[src/rtl/coz_kuyruk.sv]
// Fetch-to-decode queue: buffers fetched instructions in a small FIFO and
// decodes the head into a registered uop stream with a rolling tag.
module coz_kuyruk #(
    parameter int KUYRUK_DERINLIK = 4,
    parameter int ETIKET_BIT      = 4,
    parameter int CSR_EN          = 1
) (
    input  logic                  clk_i,
    input  logic                  rst_i,
    input  logic                  bosalt_i,
    input  logic                  getir_gecerli_i,
    output logic                  getir_hazir_o,
    input  logic [31:0]           getir_buyruk_i,
    input  logic [31:0]           getir_ps_i,
    input  logic                  getir_atladi_i,
    output logic                  yo_gecerli_o,
    input  logic                  yo_hazir_i,
    output logic [31:0]           yo_ps_o,
    output logic                  yo_atladi_o,
    output logic [ETIKET_BIT-1:0] yo_etiket_o,
    output logic [4:0]            yo_islem_o,
    output logic [4:0]            yo_rs1_o,
    output logic [4:0]            yo_rs2_o,
    output logic [4:0]            yo_rd_o,
    output logic                  yo_rs1_en_o,
    output logic                  yo_rs2_en_o,
    output logic                  yo_rd_en_o,
    output logic [31:0]           yo_imm_o,
    output logic [11:0]           yo_csr_o,
    output logic                  yo_csr_en_o,
    output logic                  yo_gecersiz_o
);
    localparam int AW = $clog2(KUYRUK_DERINLIK);
    localparam logic [AW:0]           PTR_BIR    = 1;
    localparam logic [ETIKET_BIT-1:0] ETIKET_BIR = 1;

    localparam logic [4:0] I_NOP = 5'd0,  I_LUI = 5'd1,  I_AUIPC = 5'd2, I_JAL = 5'd3,
                           I_JALR = 5'd4, I_BEQ = 5'd5,  I_BNE = 5'd6,   I_BLT = 5'd7,
                           I_LW = 5'd8,   I_SW = 5'd9,   I_ADDI = 5'd10, I_ADD = 5'd11,
                           I_SUB = 5'd12, I_AND = 5'd13, I_OR = 5'd14,   I_XOR = 5'd15,
                           I_CSRRW = 5'd16;

    logic [31:0] mem_buyruk [KUYRUK_DERINLIK];
    logic [31:0] mem_ps     [KUYRUK_DERINLIK];
    logic        mem_atladi [KUYRUK_DERINLIK];
    logic [AW:0] yaz_ptr, oku_ptr;
    logic [ETIKET_BIT-1:0] etiket_sayac;

    logic bos, dolu, it, yukle;

    assign bos   = (yaz_ptr == oku_ptr);
    assign dolu  = (yaz_ptr[AW] != oku_ptr[AW]) && (yaz_ptr[AW-1:0] == oku_ptr[AW-1:0]);
    assign getir_hazir_o = !dolu;
    assign it    = getir_gecerli_i && !dolu && !bosalt_i;
    assign yukle = !bos && (!yo_gecerli_o || yo_hazir_i) && !bosalt_i;

    always_ff @(posedge clk_i) begin
        if (it) begin
            mem_buyruk[yaz_ptr[AW-1:0]] <= getir_buyruk_i;
            mem_ps[yaz_ptr[AW-1:0]]     <= getir_ps_i;
            mem_atladi[yaz_ptr[AW-1:0]] <= getir_atladi_i;
        end
    end

    always_ff @(posedge clk_i or posedge rst_i) begin
        if (rst_i) begin
            yaz_ptr <= '0;
            oku_ptr <= '0;
        end else if (bosalt_i) begin
            oku_ptr <= yaz_ptr;
        end else begin
            if (it)    yaz_ptr <= yaz_ptr + PTR_BIR;
            if (yukle) oku_ptr <= oku_ptr + PTR_BIR;
        end
    end

    // Head decode
    logic [31:0] b;
    logic [6:0]  opc;
    logic [2:0]  f3;
    logic [6:0]  f7;
    logic [4:0]  d_islem;
    logic        d_rs1_en, d_rs2_en, d_rd_yazar, d_csr_en, d_gecersiz;
    logic [31:0] d_imm;

    assign b   = mem_buyruk[oku_ptr[AW-1:0]];
    assign opc = b[6:0];
    assign f3  = b[14:12];
    assign f7  = b[31:25];

    always_comb begin
        d_islem    = I_NOP;
        d_rs1_en   = 1'b0;
        d_rs2_en   = 1'b0;
        d_rd_yazar = 1'b0;
        d_csr_en   = 1'b0;
        d_gecersiz = 1'b0;
        d_imm      = '0;
        case (opc)
            7'b0110111: begin d_islem = I_LUI;   d_rd_yazar = 1'b1; d_imm = {b[31:12], 12'b0}; end
            7'b0010111: begin d_islem = I_AUIPC; d_rd_yazar = 1'b1; d_imm = {b[31:12], 12'b0}; end
            7'b1101111: begin
                d_islem = I_JAL; d_rd_yazar = 1'b1;
                d_imm = {{11{b[31]}}, b[31], b[19:12], b[20], b[30:21], 1'b0};
            end
            7'b1100111: if (f3 == 3'b000) begin
                d_islem = I_JALR; d_rs1_en = 1'b1; d_rd_yazar = 1'b1;
                d_imm = {{20{b[31]}}, b[31:20]};
            end else d_gecersiz = 1'b1;
            7'b1100011: begin
                d_rs1_en = 1'b1; d_rs2_en = 1'b1;
                d_imm = {{19{b[31]}}, b[31], b[7], b[30:25], b[11:8], 1'b0};
                case (f3)
                    3'b000:  d_islem = I_BEQ;
                    3'b001:  d_islem = I_BNE;
                    3'b100:  d_islem = I_BLT;
                    default: d_gecersiz = 1'b1;
                endcase
            end
            7'b0000011: if (f3 == 3'b010) begin
                d_islem = I_LW; d_rs1_en = 1'b1; d_rd_yazar = 1'b1;
                d_imm = {{20{b[31]}}, b[31:20]};
            end else d_gecersiz = 1'b1;
            7'b0100011: if (f3 == 3'b010) begin
                d_islem = I_SW; d_rs1_en = 1'b1; d_rs2_en = 1'b1;
                d_imm = {{20{b[31]}}, b[31:25], b[11:7]};
            end else d_gecersiz = 1'b1;
            7'b0010011: if (f3 == 3'b000) begin
                d_islem = I_ADDI; d_rs1_en = 1'b1; d_rd_yazar = 1'b1;
                d_imm = {{20{b[31]}}, b[31:20]};
            end else d_gecersiz = 1'b1;
            7'b0110011: begin
                d_rs1_en = 1'b1; d_rs2_en = 1'b1; d_rd_yazar = 1'b1;
                case ({f7, f3})
                    10'b0000000_000: d_islem = I_ADD;
                    10'b0100000_000: d_islem = I_SUB;
                    10'b0000000_111: d_islem = I_AND;
                    10'b0000000_110: d_islem = I_OR;
                    10'b0000000_100: d_islem = I_XOR;
                    default:         d_gecersiz = 1'b1;
                endcase
            end
            7'b1110011: if (CSR_EN != 0 && f3 == 3'b001) begin
                d_islem = I_CSRRW; d_rs1_en = 1'b1; d_rd_yazar = 1'b1; d_csr_en = 1'b1;
            end else d_gecersiz = 1'b1;
            default: d_gecersiz = 1'b1;
        endcase
        // Illegal uops must not carry any operand or write enables.
        if (d_gecersiz) begin
            d_islem    = I_NOP;
            d_rs1_en   = 1'b0;
            d_rs2_en   = 1'b0;
            d_rd_yazar = 1'b0;
            d_csr_en   = 1'b0;
            d_imm      = '0;
        end
    end

    always_ff @(posedge clk_i or posedge rst_i) begin
        if (rst_i) begin
            yo_gecerli_o  <= 1'b0;
            etiket_sayac  <= '0;
            yo_ps_o       <= '0;
            yo_atladi_o   <= 1'b0;
            yo_etiket_o   <= '0;
            yo_islem_o    <= '0;
            yo_rs1_o      <= '0;
            yo_rs2_o      <= '0;
            yo_rd_o       <= '0;
            yo_rs1_en_o   <= 1'b0;
            yo_rs2_en_o   <= 1'b0;
            yo_rd_en_o    <= 1'b0;
            yo_imm_o      <= '0;
            yo_csr_o      <= '0;
            yo_csr_en_o   <= 1'b0;
            yo_gecersiz_o <= 1'b0;
        end else if (bosalt_i) begin
            yo_gecerli_o <= 1'b0;
        end else if (yukle) begin
            yo_gecerli_o  <= 1'b1;
            etiket_sayac  <= etiket_sayac + ETIKET_BIR;
            yo_etiket_o   <= etiket_sayac;
            yo_ps_o       <= mem_ps[oku_ptr[AW-1:0]];
            yo_atladi_o   <= mem_atladi[oku_ptr[AW-1:0]];
            yo_islem_o    <= d_islem;
            yo_rs1_o      <= b[19:15];
            yo_rs2_o      <= b[24:20];
            yo_rd_o       <= b[11:7];
            yo_rs1_en_o   <= d_rs1_en;
            yo_rs2_en_o   <= d_rs2_en;
            yo_rd_en_o    <= d_rd_yazar && (b[11:7] != 5'd0);
            yo_imm_o      <= d_imm;
            yo_csr_o      <= d_csr_en ? b[31:20] : 12'd0;
            yo_csr_en_o   <= d_csr_en;
            yo_gecersiz_o <= d_gecersiz;
        end else if (yo_hazir_i) begin
            yo_gecerli_o <= 1'b0;
        end
    end
endmodule

[config.mk]
export PLATFORM = asap7
export DESIGN_NAME = coz_kuyruk
export DESIGN_NICKNAME = d
export VERILOG_FILES = /design/src/rtl/coz_kuyruk.sv
export SDC_FILE = /design/constraint.sdc
export NUM_CORES = 1
export LEC_CHECK = 0
export ABC_AREA = 1
export BUFFER_PORTS_ARGS = -buffer_cell BUFx2_ASAP7_75t_R
export CAP_MARGIN = 30
export CORE_ASPECT_RATIO = 0.6
export CORE_MARGIN = 1
export CORE_UTILIZATION = 60
export CORNER = BC
export CTS_CLUSTER_DIAMETER = 30
export CTS_CLUSTER_SIZE = 20
export DETAILED_ROUTE_END_ITERATION = 6
export GPL_ROUTABILITY_DRIVEN = 0
export PLACE_DENSITY_LB_ADDON = 0.05
export SETUP_SLACK_MARGIN = 2.0
export SYNTH_ARGS = -nofsm -noshare
export SYNTH_HDL_FRONTEND = slang
export SYNTH_SLANG_ARGS = --single-unit
[constraint.sdc]
# times in ps, capacitances in fF
create_clock -name clk_i -period 319 [get_ports clk_i]
set_input_delay 15.95 -clock clk_i [delete_from_list [all_inputs] [get_ports clk_i]]
set_output_delay 15.95 -clock clk_i [all_outputs]
set_load 1 [all_outputs]
* Yosys cells after proc, flatten, opt, wreduce, memory -nomap -nowiden
Memories as Yosys holds them, arrays and structs flattened. A register that Yosys moved wholly into a read port is not among the register bits.
Index checks and enable logic that the tools add are counted.
** Word-level totals
- Register bits :: 84
- RAM bits :: 260
- Input bits :: 70
- Output and inout port bits :: 108
- Logic and storage cells :: 108
- Memories kept :: 3
** Operators by class
- Add/subtract/negate cells :: 3
- Equality and inequality tests :: 20
- Mux-type cells :: 39
- Bitwise logic cells :: 1
- Reduce and logical (&&, ||, !) cells :: 26
** Memory list
- mem_buyruk :: words 4, bits a word 32, rd ports 1, clocked after Yosys merged registers in 0, write ports 1, RTL line 43 : logic [31:0] mem_buyruk [KUYRUK_DERINLIK];
- mem_ps :: words 4, bits a word 32, rd ports 1, clocked after Yosys merged registers in 1, write ports 1, RTL line 44 : logic [31:0] mem_ps [KUYRUK_DERINLIK];
- mem_atladi :: words 4, bits a word 1, rd ports 1, clocked after Yosys merged registers in 1, write ports 1, RTL line 45 : logic mem_atladi [KUYRUK_DERINLIK];
** Operators by type and width (number)
- one-hot mux 32 bit (6 select lines) :: 1
- two-way mux 32 bit :: 4
- one-hot mux 5 bit (10 select lines) :: 1
- == test 10 x 3 -> 1 bit, second input constant :: 3
- == test 7 bit, second input constant :: 4
- == test 7 x 6 -> 1 bit, second input constant :: 3
- one-hot mux 4 bit (5 select lines) :: 1
- two-way mux 1 bit :: 18
- == test 7 x 5 -> 1 bit, second input constant :: 2
- two-way mux 12 bit :: 1
- two-way mux 4 bit :: 3
- == test 10 x 9 -> 1 bit, second input constant :: 1
- logical NOT 10 bit :: 1
- two-way mux 5 bit :: 2
- two-way mux 3 bit :: 3
- one-hot mux 3 bit (3 select lines) :: 1
- one-hot mux 1 bit (4 select lines) :: 2
- OR reduction 2 bit :: 4
- == test 7 x 2 -> 1 bit, second input constant :: 1
- adder 3 x 1 -> 3 bit, second input constant :: 2
- logical AND 1 bit :: 6
- one-hot mux 1 bit (6 select lines) :: 1
- OR reduction 3 bit :: 2
- nonzero test 5 bit :: 1
- 17 further kinds :: 21

* Depth between registers and ports, before layout
Gate-level depths: netlist of run 1.
- Depth in word-level cells :: 7
- Mapped depth :: 17
- Depth with buffers taken out :: 15

* Least setup slack after synthesis of run 1
OpenSTA, ideal clock, no wires.
- Path type :: register to register
- Start :: reg oku_ptr[0]
- End :: reg yo_imm_o[10]
- Library setup time :: 15.2 ps
- Arrival time :: 269.5 ps
- Required time :: 303.8 ps
- Setup slack :: 34.3 ps
- Cell stages (with the launch flop) :: 16
- Buffers on the path :: 2
- Clock period less this slack :: 284.7 ps
- Path through :: DFFASRHQNx1 > BUFx12f > BUFx12f > AOI21x1 > NAND2x1 > NAND2x2 > INVx3 > NOR2x2 > NAND2x1 > NAND2x2 > NAND2x2 > NAND2x2 > INVx1 > NAND2x1 > OAI21x1 > OAI21x1
** Between the ends
- Word-level cells in the longest chain between the ends :: 6
- Elaborated cells between the ends (all ways) :: 42
- Those cells by class :: eq/ne: 18; mux: 11; reduce/logical: 12; memory: 1
** Ends and longest elaborated chain
- start: declaration :: RTL line 46 : logic [AW:0] yaz_ptr, oku_ptr;
- start signal: assignment :: RTL line 70 : oku_ptr <= yaz_ptr;
- start signal: assignment :: RTL line 73 : if (yukle) oku_ptr <= oku_ptr + PTR_BIR;
- memory read (4 x 32 bit)
- == test 10 x 3 -> 1 bit (tied with other cells) :: RTL line 134 : case ({f7, f3})
- OR reduction 5 bit (no line) or OR reduction 3 bit (tied branches)
- two-way mux 1 bit, on equally long branches :: RTL line 134, 113
- one-hot mux 1 bit (6 select lines) :: RTL line 99 : case (opc)
- two-way mux 32 bit :: RTL line 149 : if (d_gecersiz) begin
- end signal: assignment :: RTL line 192 : yo_imm_o <= d_imm;
- end: declaration :: RTL line 28 : output logic [31:0] yo_imm_o,
Parallel ways exist; a longest one is shown, timed or not.
A chain may end at the register's enable or synchronous reset.

* Worst setup path in the final report of run 1
- Start :: reg oku_ptr[0]
- End :: reg yo_imm_o[5]
Same word-level chain as after synthesis.

==> impl_metrics.env, run 1 <==
export IMPL_status="complete, no violations"
export IMPL_async_flop_share=0.309
export IMPL_totalWireLength_um=5550
export IMPL_coreArea_um2=427
export IMPL_m2_length_um=2210
export IMPL_r2r_end="yo_imm_o[5]"
export IMPL_pin_count=178
export IMPL_design_area_um2=319
export IMPL_min_from="getir_buyruk_i[17]"
export IMPL_drive_gt1_frac=0.302
export IMPL_via_per_inst=6.90
export IMPL_cap_violations=0
export IMPL_dieArea_um2=522
export IMPL_diodes=0
export IMPL_reg2reg_from="oku_ptr[0]"
export IMPL_layout_cells_non_filler=2760
export IMPL_grt_pass1_vias=17700
export IMPL_ys_flop_type="DFFHQNx1"
export IMPL_die_x_um=28.8
export IMPL_r2r_cells=17
export IMPL_multiInputGateArea_um2=117
export IMPL_end_kind="register"
export IMPL_dp_hpwl_um=3680
export IMPL_initial_core_util=0.608
export IMPL_cts_root_buf="BUFx8"
export IMPL_slowest_stage="DFFASRHQNx1"
export IMPL_slew_limit_headroom=0.587
export IMPL_path_max_fanout=12
export IMPL_skew_ps=8.58
export IMPL_slowest_delay_ps=47
export IMPL_syn_avg_cell_area_um2=0.133
export IMPL_area_delta_synth_final_pct=23.0
export IMPL_power_leakage_nw=177
export IMPL_start_kind="register"
export IMPL_seq_area_um2=120
export IMPL_cts_buffers=22
export IMPL_fin_crit_sh=0.988
export IMPL_place_area_um2=280
export IMPL_ant_nets=0
export IMPL_syn_inst=1951
export IMPL_fmax_mhz=3170
export IMPL_reg2reg_slack_ps=4
export IMPL_whs_path_depth=5
export IMPL_drv_slew=0
export IMPL_clock_latency_ps=72
export IMPL_wl_m4_um=611
export IMPL_nFillCells=2235
export IMPL_ctsHtreeMaxLevel=1
export IMPL_crit_type="reg2reg"
export IMPL_grt_max_degree=75
export IMPL_wl_m3_um=2570
export IMPL_hold_viol_final=0
export IMPL_firstDrtPassIters=5
export IMPL_period_minus_slack_ps=315
export IMPL_worstPathRequired_ps=384
export IMPL_vdd_ir_drop_max_v=0.0155
export IMPL_finalSetupViolCount=0
export IMPL_num_rows=59
export IMPL_fp_dieH_um=18.1
export IMPL_cts_sinks=376
export IMPL_remaining_drc_errors=0
export IMPL_worstMarginPinSlew_ps=132
export IMPL_yosysSeqAreaShare=0.462
export IMPL_drt_initial_drc_count=473
export IMPL_grt_usage=0.125
export IMPL_hold_path_end="mem_buyruk[1][17]"
export IMPL_powerDensity_mw_per_mm2=32000
export IMPL_synth_cell_type_count=43
export IMPL_portBuffers=177
export IMPL_wire_per_inst_um=2.01
export IMPL_dp_cells=2349
export IMPL_hold_class="in2reg"
export IMPL_critPathArrivalTime_ps=380
export IMPL_cts_tree="done"
export IMPL_nets=2667
export IMPL_ys_ff_latch=376
export IMPL_via_count=19100
export IMPL_worstPathCellList="BUFx3 > BUFx12f > BUFx12f > NOR2x2 > OAI21x1 > NAND2x1 > NAND2x2 > NOR2x2 > BUFx3 > OAI21x1 > NOR2x1 > NOR2x1 > NAND2x1 > NOR2x2 > NAND3x2 > BUFx6f > OAI21x1"
export IMPL_clk_pin_slew_worst_paths_ps=14
export IMPL_grt_pass1_wl_um=8730
export IMPL_synthesis_area_um2=259
export IMPL_clockBufferDepth=3
export IMPL_yosys_warnings=1
export IMPL_grt_remaining_overflow=0
export IMPL_rsz0062_at_grt="yes"
-- cells in the final DEF, fill, tap and decap left out, types with 5 or more instances in the layout --
| cell | n |
|---|---|
| TIEHIx1 | 116 |
| XOR2x2 | 9 |
| BUFx2 | 529 |
| BUFx16f | 19 |
| OR2x2 | 10 |
| INVx1 | 268 |
| NAND3x1 | 7 |
| NOR2x2 | 23 |
| NAND2x1 | 81 |
| AND3x1 | 7 |
| AO221x1 | 50 |
| OAI22x1 | 5 |
| INVx2 | 6 |
| NAND2x2 | 20 |
| BUFx12f | 7 |
| OAI21x1 | 69 |
| AO21x1 | 369 |
| BUFx6f | 32 |
| DFFHQNx1 | 260 |
| DFFASRHQNx1 | 116 |
| BUFx3 | 70 |
| AND2x2 | 30 |
| NOR2x1 | 364 |
| AO22x1 | 8 |
| AOI21x1 | 88 |
-- final cells by class --
| cell class | count | share of cell area |
|---|---|---|
| timing repair inverter | 2 | 0.000731 |
| timing repair buffer | 629 | 0.162 |
| tap | 148 | 0.0135 |
| multi-input combinational | 1173 | 0.367 |
| clock inverter | 2 | 0.00146 |
| clock buffer | 37 | 0.0242 |
| sequential | 376 | 0.376 |
| inverter | 277 | 0.0390 |
| tie | 116 | 0.0159 |
-- cells by family (layout without fill, tap and decap cells) --
family,count (synthesis),after routing,synth area share
compound gates,602,602,0.237
buf+inv,401,947,0.0918
other cells,1,116,0.000169
xor+xnor,12,12,0.00748
flops,376,376,0.462
simple gates,559,559,0.201
-- registers in the layout (all words and copies together) (netlist names), 4 cells and up --
signal and count:
yo_islem_o 5, etiket_sayac 4, yo_ps_o 32, mem_buyruk 128, yo_rs2_o 5, yo_rs1_o 5
yo_etiket_o 4, yo_rd_o 5, mem_atladi 4, yo_csr_o 12, yo_imm_o 32, mem_ps 128
-- worst max-delay path: cells and delay by family (launching register included) --
kind	cells	cell delay, ps
flip-flops	1	47
buffers and inverters	5	91
AND/OR/NAND/NOR	9	132
AO/OA/AOI/OAI	3	25
-- power breakdown --
| group | total [W] | internal [W] | switching, W |
|---|---|---|---|
| clock network | 0.00128 | 0.000657 | 0.000627 |
| logic | 0.00516 | 0.00250 | 0.00266 |
| registers | 0.00377 | 0.00314 | 0.000627 |
| total | 0.0102 | 0.00629 | 0.00392 |
-- cell usage after synthesis (3+ instances only) --
library cell | n | area (µm²)
OAI21x1 | 69 | 8.05
INVx2 | 3 | 0.175
BUFx12f | 9 | 2.36
NOR2x2 | 13 | 1.90
NAND3x1 | 9 | 1.44
DFFHQNx1 | 260 | 75.8
BUFx3 | 19 | 1.66
AND3x1 | 9 | 0.787
BUFx6f | 6 | 0.875
OAI22x1 | 5 | 0.729
BUFx2 | 88 | 6.42
OA211x2 | 4 | 0.467
AOI21x1 | 88 | 10.3
AO22x1 | 8 | 1.05
DFFASRHQNx1 | 116 | 44.0
AO221x1 | 50 | 7.29
NAND2x1 | 88 | 7.70
AO21x1 | 369 | 32.3
OR2x2 | 10 | 0.875
XOR2x2 | 9 | 1.44
NOR3x1 | 4 | 0.642
NOR2x1 | 374 | 32.7
AND2x2 | 30 | 2.62
AOI22x1 | 4 | 0.583
INVx1 | 271 | 11.9
NAND2x2 | 13 | 1.90
-- routing by layer --
metal,vias to the layer above,share of wire,track usage
M7,-,0,0
M6,0,0,0
M5,2,0.028,0.0201
M4,191,0.11,0.0268
M3,1170,0.46,0.245
M2,10300,0.40,0.322
M1,7400,-,-
-- timing repair --
action | in CTS | in global routing
setup endpoints to repair | 11 | 40
pin swaps | 1 | 38
setup buffers | 2 | 28
endpoints found under the hold margin | 304 | 4
gates cloned | 0 | 5
hold buffers | 335 | 2
gates resized for setup | 1 | 51
-- stage by stage --
step	total power, W	util	TNS [ps]	setup slack [ps]	hold slack, ps
after floorplan	0.00773	-	0	34.3	19.5
after global placement	0.00832	0.657	0	1.96	35.2
after detailed placement	0.00836	0.657	-4.38	-4.38	35.2
after CTS	0.00990	0.734	0	2.56	0.258
after global routing	0.0105	0.748	-61.1	-4.23	0.228
final	0.0102	0.748	0	3.86	2.98
-- worst max-delay path by stage --
stage | depth (start not counted) | to | from
2_1_floorplan | 15 | yo_imm_o[10] | oku_ptr[0]
3_3_place_gp | 13 | yo_gecersiz_o | oku_ptr[0]
3_5_place_dp | 13 | yo_gecersiz_o | oku_ptr[0]
4_1_cts | 15 | yo_imm_o[21] | oku_ptr[0]
5_1_grt | 17 | yo_imm_o[22] | oku_ptr[0]
6_report | 17 | yo_imm_o[5] | oku_ptr[0]
Power figures use the tool's default switching activity.
==> run 2, diff against run 1 <==
--- a/config.mk
+++ b/config.mk
@@ -5,7 +5,7 @@
 export SDC_FILE = /design/constraint.sdc
 export NUM_CORES = 1
 export LEC_CHECK = 0
-export ABC_AREA = 1
+export ABC_AREA = 0
 export BUFFER_PORTS_ARGS = -buffer_cell BUFx2_ASAP7_75t_R
 export CAP_MARGIN = 30
 export CORE_ASPECT_RATIO = 0.6
@@ -16,7 +16,7 @@
 export CTS_CLUSTER_SIZE = 20
 export DETAILED_ROUTE_END_ITERATION = 6
 export GPL_ROUTABILITY_DRIVEN = 0
-export PLACE_DENSITY_LB_ADDON = 0.05
+export PLACE_DENSITY = 0.82
 export SETUP_SLACK_MARGIN = 2.0
 export SYNTH_ARGS = -nofsm -noshare
 export SYNTH_HDL_FRONTEND = slang
==> run 2 against run 1 <==
Fmax decreased by 0.77%. Count of clock-buffer cells in the layout decreased by 1. Worst setup slack got worse by 2.4 ps. Final cell count decreased by 3.9%. Total power increased by 1.5%. Synthesized cell count decreased by 4.2%. Hold slack got worse by 1.7 ps. Global-route usage increased by 0.50 points. Core utilization about the same.
==> impl_metrics.env, run 2 <==
export IMPL_grt_remaining_overflow=0
export IMPL_vdd_ir_drop_max_v=0.0138
export IMPL_drt_initial_drc_count=461
export IMPL_final_cell_mix="BUFx2 (518), AO21x1 (308), NOR2x1 (270), DFFHQNx1 (260), INVx1 (204)"
export IMPL_yosysTopAreaCell="DFFHQNx1"
export IMPL_grt_pass1_wl_um=8760
export IMPL_ys_flop_type="DFFHQNx1"
export IMPL_fin_crit_sh=0.996
export IMPL_synth_cell_type_count=40
export IMPL_start_kind="register"
export IMPL_clock_latency_ps=72
export IMPL_worstPathCellList="INVx4 > BUFx6f > OA211x2 > OR2x2 > AND2x2 > AO32x1 > AO222x2 > OR4x1 > BUFx3 > OAI22x1"
export IMPL_status="complete, no violations"
export IMPL_hold_class="in2reg"
export IMPL_initial_core_util=0.609
export IMPL_cts_buffers=22
export IMPL_synth_top_cells_by_count="AO21x1 (308), NOR2x1 (272), DFFHQNx1 (260), INVx1 (205), DFFASRHQNx1 (116)"
export IMPL_slowest_stage="DFFASRHQNx1"
export IMPL_dp_hpwl_um=3770
export IMPL_via_per_inst=7.22
export IMPL_layout_cells_non_filler=2653
export IMPL_switchingPower_w=0.00369
export IMPL_multiInputGateArea_um2=113
export IMPL_remaining_drc_errors=0
export IMPL_drv_slew=0
export IMPL_clk_pin_slew_worst_paths_ps=14
export IMPL_skew_ps=8.47
export IMPL_end_kind="register"
export IMPL_nets=2564
export IMPL_yosysMostFrequentCell="AO21x1"
export IMPL_powerDensity_mw_per_mm2=33600
export IMPL_finalSetupViolCount=0
export IMPL_fp_dieH_um=17.9
export IMPL_crit_type="reg2reg"
export IMPL_seq_power_share=0.365
export IMPL_p_comb_frac=0.511
export IMPL_syn_avg_cell_area_um2=0.134
export IMPL_drive_gt1_frac=0.380
export IMPL_mostFrequentLayoutCell="BUFx2"
export IMPL_cts_root_buf="BUFx8"
export IMPL_cap_violations=0
export IMPL_wire_per_inst_um=2.14
export IMPL_pin_count=178
export IMPL_internal_power_w=0.00668
export IMPL_grt_pass1_vias=17700
export IMPL_ys_ff_latch=376
export IMPL_diodes=0
export IMPL_area_delta_synth_final_pct=22.7
export IMPL_critPathTopFamily="compound AO/OA/AOI/OAI gates"
export IMPL_power_leakage_nw=177
export IMPL_slew_limit_headroom=0.366
export IMPL_finalPower_w=0.0104
export IMPL_synth_area_leaders="DFFHQNx1 (30%), DFFASRHQNx1 (17%), AO21x1 (11%), NOR2x1 (9.5%), OA211x2 (4.3%)"
export IMPL_cts_tree="done"
export IMPL_totalWireLength_um=5670
export IMPL_via_count=19200
export IMPL_critPathArrivalTime_ps=372
export IMPL_ctsHtreeMaxLevel=1
export IMPL_grt_max_degree=65
export IMPL_syn_inst=1869
export IMPL_dieArea_um2=507
export IMPL_coreArea_um2=413
export IMPL_async_flop_share=0.309
export IMPL_crit_buf_inv=3
export IMPL_cts_sinks=376
export IMPL_period_minus_slack_ps=318
export IMPL_rsz0062_at_grt="yes"
export IMPL_firstDrtPassIters=4
export IMPL_synthesis_area_um2=251
export IMPL_dp_cells=2278
export IMPL_die_x_um=28.4
export IMPL_yosysSeqAreaShare=0.477
export IMPL_path_max_fanout=13
export IMPL_seq_area_um2=120
export IMPL_power_frac_clock=0.124
export IMPL_num_rows=58
export IMPL_grt_usage=0.130
export IMPL_hold_viol_final=0
export IMPL_ant_nets=0
export IMPL_worstPathRequired_ps=373
export IMPL_fmax_mhz=3150
export IMPL_portBuffers=177
export IMPL_synth_top_cell_area_share=0.302
export IMPL_slowest_delay_ps=59
export IMPL_clockBufferDepth=3
export IMPL_worstMarginPinSlew_ps=203
export IMPL_fin_tns_setup_ps=0
export IMPL_nFillCells=1962
export IMPL_netSwitchingFraction=0.356
export IMPL_yosys_warnings=1
==> run 2: changes by cell type in the layout (fill, tap and decap cells not counted), moves of 32 or more <==
cell	before	now
AO21x1	369	308
OAI21x1	69	25
OA21x2	1	80
OA211x2	4	93
AOI21x1	88	4
NOR2x1	364	270
AO221x1	50	2
INVx1	268	204
OR3x1	1	47
NAND2x1	81	113
==> run 2: cell families after synthesis <==
logic type,after synthesis,synth area share
compound gates,582,0.240
flops,376,0.477
simple gates,559,0.197
buf+inv,339,0.0789
other cells,1,0.000174
xor+xnor,12,0.00766
==> run 2: stage by stage <==
step	util	setup WS, ps	hold slack [ps]	area (µm²)
finish	0.747	1.42	1.27	308
global route	0.747	-4.02	0.228	308
CTS	0.743	3.22	0.188	306
detailed placement	0.666	6.10	35.6	275
global placement	0.666	7.31	35.3	275
floorplan	-	21.4	19.5	256
==> run 2: final cells by class <==
class                           instances  area share
Tap cell                              146      0.0138
Tie cell                              116      0.0165
Multi-Input combinational cell       1153       0.365
Sequential cell                       376       0.388
Inverter                              207      0.0296
Clock buffer                           36      0.0256
Clock inverter                          1    0.000236
Timing Repair Buffer                  617       0.161
Timing Repair inverter                  1    0.000189
==> run 2: timing repair <==
item                                    in CTS  in global routing
hold buffers                               324                  4
endpoints found under the setup margin       0                 31
hold endpoints to repair                   305                  5
gates resized for setup                      0                 17
setup buffers                                0                  4
==> run 2: power by group through the flow <==
stage	clock network, W	registers, W	logic [W]
floorplan	0	0.00376	0.00409
finish	0.00129	0.00378	0.00530
detailed placement	0	0.00383	0.00487
global placement	0	0.00382	0.00480
CTS	0.00128	0.00378	0.00515
global route	0.00133	0.00383	0.00550
==> run 2: per-layer routing <==
layer  up-vias  track usage  wire length [µm]
M4         168       0.0354               832
M2       10200        0.325              2030
M3        1524        0.260              2660
M7           -            0                 0
M1        7283            -                 -
M5           0       0.0192               145
M6           0            0                 0
==> run 2: worst reg2reg max path, stage delays in order, from the launching register on <==
cell and delay (ps):
DFFASRHQNx1 59, INVx4 16, BUFx6f 28, OA211x2 34, OR2x2 22, AND2x2 17, AO32x1 21, AO222x2 34
OR4x1 34, BUFx3 23, OAI22x1 13
==> run 2: path summary, 6_finish.rpt <==
| path | from | end | slack, ps | depth (start not counted) |
|---|---|---|---|---|
| setup / recovery | oku_ptr[0] | yo_imm_o[14] | 1 | 10 |
| hold / removal | getir_buyruk_i[28] | mem_buyruk[3][28] | 1 | 5 |
| setup reg to reg | oku_ptr[0] | yo_imm_o[14] | 1 | 10 |
| hold reg to reg | yo_csr_o[2] | yo_csr_o[2] | 38 | 1 |
| max in group asynchronous | rst_i | yo_islem_o[3] | 228 | 5 |
| min in group asynchronous | rst_i | yo_csr_o[4] | 8 | 4 |
==> run 3, diff against run 2 <==
--- a/config.mk
+++ b/config.mk
@@ -6,17 +6,16 @@
 export NUM_CORES = 1
 export LEC_CHECK = 0
 export ABC_AREA = 0
-export BUFFER_PORTS_ARGS = -buffer_cell BUFx2_ASAP7_75t_R
 export CAP_MARGIN = 30
-export CORE_ASPECT_RATIO = 0.6
 export CORE_MARGIN = 1
 export CORE_UTILIZATION = 60
 export CORNER = BC
 export CTS_CLUSTER_DIAMETER = 30
 export CTS_CLUSTER_SIZE = 20
 export DETAILED_ROUTE_END_ITERATION = 6
+export DONT_BUFFER_PORTS = 1
 export GPL_ROUTABILITY_DRIVEN = 0
-export PLACE_DENSITY = 0.82
+export PLACE_DENSITY = 0.78
 export SETUP_SLACK_MARGIN = 2.0
 export SYNTH_ARGS = -nofsm -noshare
 export SYNTH_HDL_FRONTEND = slang
==> run 3 against run 2 <==
Sequential cell count unchanged. Critical path depth is 1 higher. Sequential share of layout area up 1.9 points. Global-route usage fell by 0.61 points. Largest cell class unchanged.
==> impl_metrics.env, run 3 (same netlist as run 2, synthesis figures left out) <==
export IMPL_status="complete, no violations"
export IMPL_clk_pin_slew_worst_paths_ps=23
export IMPL_totalWireLength_um=5270
export IMPL_fp_dieH_um=22.5
export IMPL_grt_pass1_vias=16700
export IMPL_die_x_um=22.5
export IMPL_mostFrequentLayoutCell="BUFx2"
export IMPL_dp_cells=2065
export IMPL_netSwitchingFraction=0.361
export IMPL_rsz0062_at_grt="yes"
export IMPL_pin_count=178
export IMPL_via_count=17900
export IMPL_wire_per_inst_um=2.10
export IMPL_end_kind="register"
export IMPL_worstPathRequired_ps=381
export IMPL_clock_latency_ps=79
export IMPL_grt_remaining_overflow=0
export IMPL_area_delta_synth_final_pct=16.9
export IMPL_dp_hpwl_um=3430
export IMPL_hold_viol_final=0
export IMPL_initial_core_util=0.608
export IMPL_remaining_drc_errors=0
export IMPL_slowest_stage="DFFASRHQNx1"
export IMPL_worstPathCellList="BUFx6f > BUFx12f > NAND2x1 > OA211x2 > OR2x6 > OR3x1 > AO32x1 > AO222x2 > OR4x1 > BUFx6f > OAI22x1"
export IMPL_num_rows=75
export IMPL_min_from="getir_buyruk_i[25]"
export IMPL_path_max_fanout=27
export IMPL_fmax_mhz=3150
export IMPL_ant_nets=0
export IMPL_fin_crit_sh=0.997
export IMPL_reg2reg_from="oku_ptr[1]"
export IMPL_ctsHtreeMaxLevel=1
export IMPL_fin_tns_setup_ps=0
export IMPL_cp_common_cell="BUFx6f"
export IMPL_cap_violations=0
export IMPL_internal_power_w=0.00609
export IMPL_r2r_cells=11
export IMPL_seq_area_um2=120
export IMPL_nFillCells=1958
export IMPL_slew_limit_headroom=0.517
export IMPL_nets=2416
export IMPL_cts_buffers=22
export IMPL_clockBufferDepth=3
export IMPL_drive_gt1_frac=0.342
export IMPL_dieArea_um2=505
export IMPL_whs_path_depth=6
export IMPL_via_per_inst=7.13
export IMPL_finalPower_w=0.00953
export IMPL_reg2reg_slack_ps=1
export IMPL_grt_pass1_wl_um=8390
export IMPL_design_area_um2=294
export IMPL_firstDrtPassIters=4
export IMPL_drv_slew=0
export IMPL_seq_power_share=0.395
export IMPL_finalSetupViolCount=0
export IMPL_cts_root_buf="BUFx4"
export IMPL_hold_class="in2reg"
export IMPL_skew_ps=8.59
export IMPL_holdWs_ps=2.38
export IMPL_p_comb_frac=0.506
export IMPL_period_minus_slack_ps=318
export IMPL_cts_sinks=376
export IMPL_drt_initial_drc_count=429
export IMPL_layout_cells_non_filler=2510
export IMPL_diodes=0
export IMPL_powerDensity_mw_per_mm2=32500
export IMPL_power_frac_clock=0.099
export IMPL_r2r_end="yo_imm_o[16]"
export IMPL_place_area_um2=258
export IMPL_multiInputGateArea_um2=113
export IMPL_grt_max_degree=62
export IMPL_critPathArrivalTime_ps=380
export IMPL_crit_type="reg2reg"
export IMPL_power_leakage_nw=164
export IMPL_portBuffers=0
export IMPL_hold_path_end="mem_buyruk[1][25]"
export IMPL_grt_usage=0.124
export IMPL_vdd_ir_drop_max_v=0.00947
export IMPL_slowest_delay_ps=48
export IMPL_coreArea_um2=413
export IMPL_start_kind="register"
export IMPL_switchingPower_w=0.00344
export IMPL_final_cell_mix="BUFx2 (417), AO21x1 (307), NOR2x1 (270), DFFHQNx1 (260), INVx1 (204)"
export IMPL_cts_tree="done"
export IMPL_worstMarginPinSlew_ps=154
## run 3: cell types whose count changed in the layout (fill, tap and decap cells not counted), sizes merged
cell  previous run  this run
INV            209       208
BUF            653       507
## run 3: routing by layer
metal | global-route usage | routed length, µm | vias to the layer above
M4 | 0.0247 | 552 | 163
M5 | 0.0244 | 153 | 0
M6 | 0 | 0 | 0
M1 | - | - | 6987
M3 | 0.269 | 2690 | 1136
M7 | 0 | 0 | -
M2 | 0.285 | 1880 | 9617
## run 3: what timing repair did
item | in CTS | in global routing
gates cloned | 0 | 1
endpoints found under the setup margin | 37 | 71
hold buffers | 395 | 8
setup buffers | 2 | 1
pin swaps | 1 | 4
endpoints found under the hold margin | 342 | 12
gates resized for setup | 5 | 13
## run 3: power by group through the flow
stage / clock network, W / registers [W] / logic, W
CTS: 0.000947 / 0.00376 / 0.00474
finish: 0.000943 / 0.00376 / 0.00483
global route: 0.000992 / 0.00380 / 0.00504
global placement: 0 / 0.00381 / 0.00441
detailed placement: 0 / 0.00382 / 0.00446
floorplan: 0 / 0.00376 / 0.00409
## run 3: critical path, delay by kind of cell, from the launching register on
family / cells / cell delay (ps)
buffers and inverters: 3 / 57
AO/OA/AOI/OAI: 4 / 102
AND/OR/NAND/NOR: 4 / 84
flip-flops: 1 / 48
## run 3: cell type report
cell class              instances  area share
clock buffers                  37      0.0173
flip-flops and latches        376       0.408
inverters                     207      0.0311
tie cells                     116      0.0173
multi-input cells            1153       0.384
well taps                     150      0.0149
clock inverters                 1    0.000248
repair buffers                470       0.127
## run 3: worst max path at each step
stage | from | end | slack [ps]
floorplan | oku_ptr[1] | yo_imm_o[12] | 21
detailed placement | oku_ptr[1] | mem_ps[3][7] | -2
global route | oku_ptr[1] | mem_buyruk[3][30] | -4
CTS | oku_ptr[1] | yo_imm_o[15] | 6
finish | oku_ptr[1] | yo_imm_o[16] | 1
global placement | oku_ptr[1] | mem_ps[3][9] | 1
## run 3: stage by stage
stage          setup WS (ps)   util
2_1_floorplan           21.4      -
3_3_place_gp            1.50  0.623
3_5_place_dp           -2.45  0.623
4_1_cts                 5.65  0.707
5_1_grt                -4.17  0.711
6_report                1.09  0.711
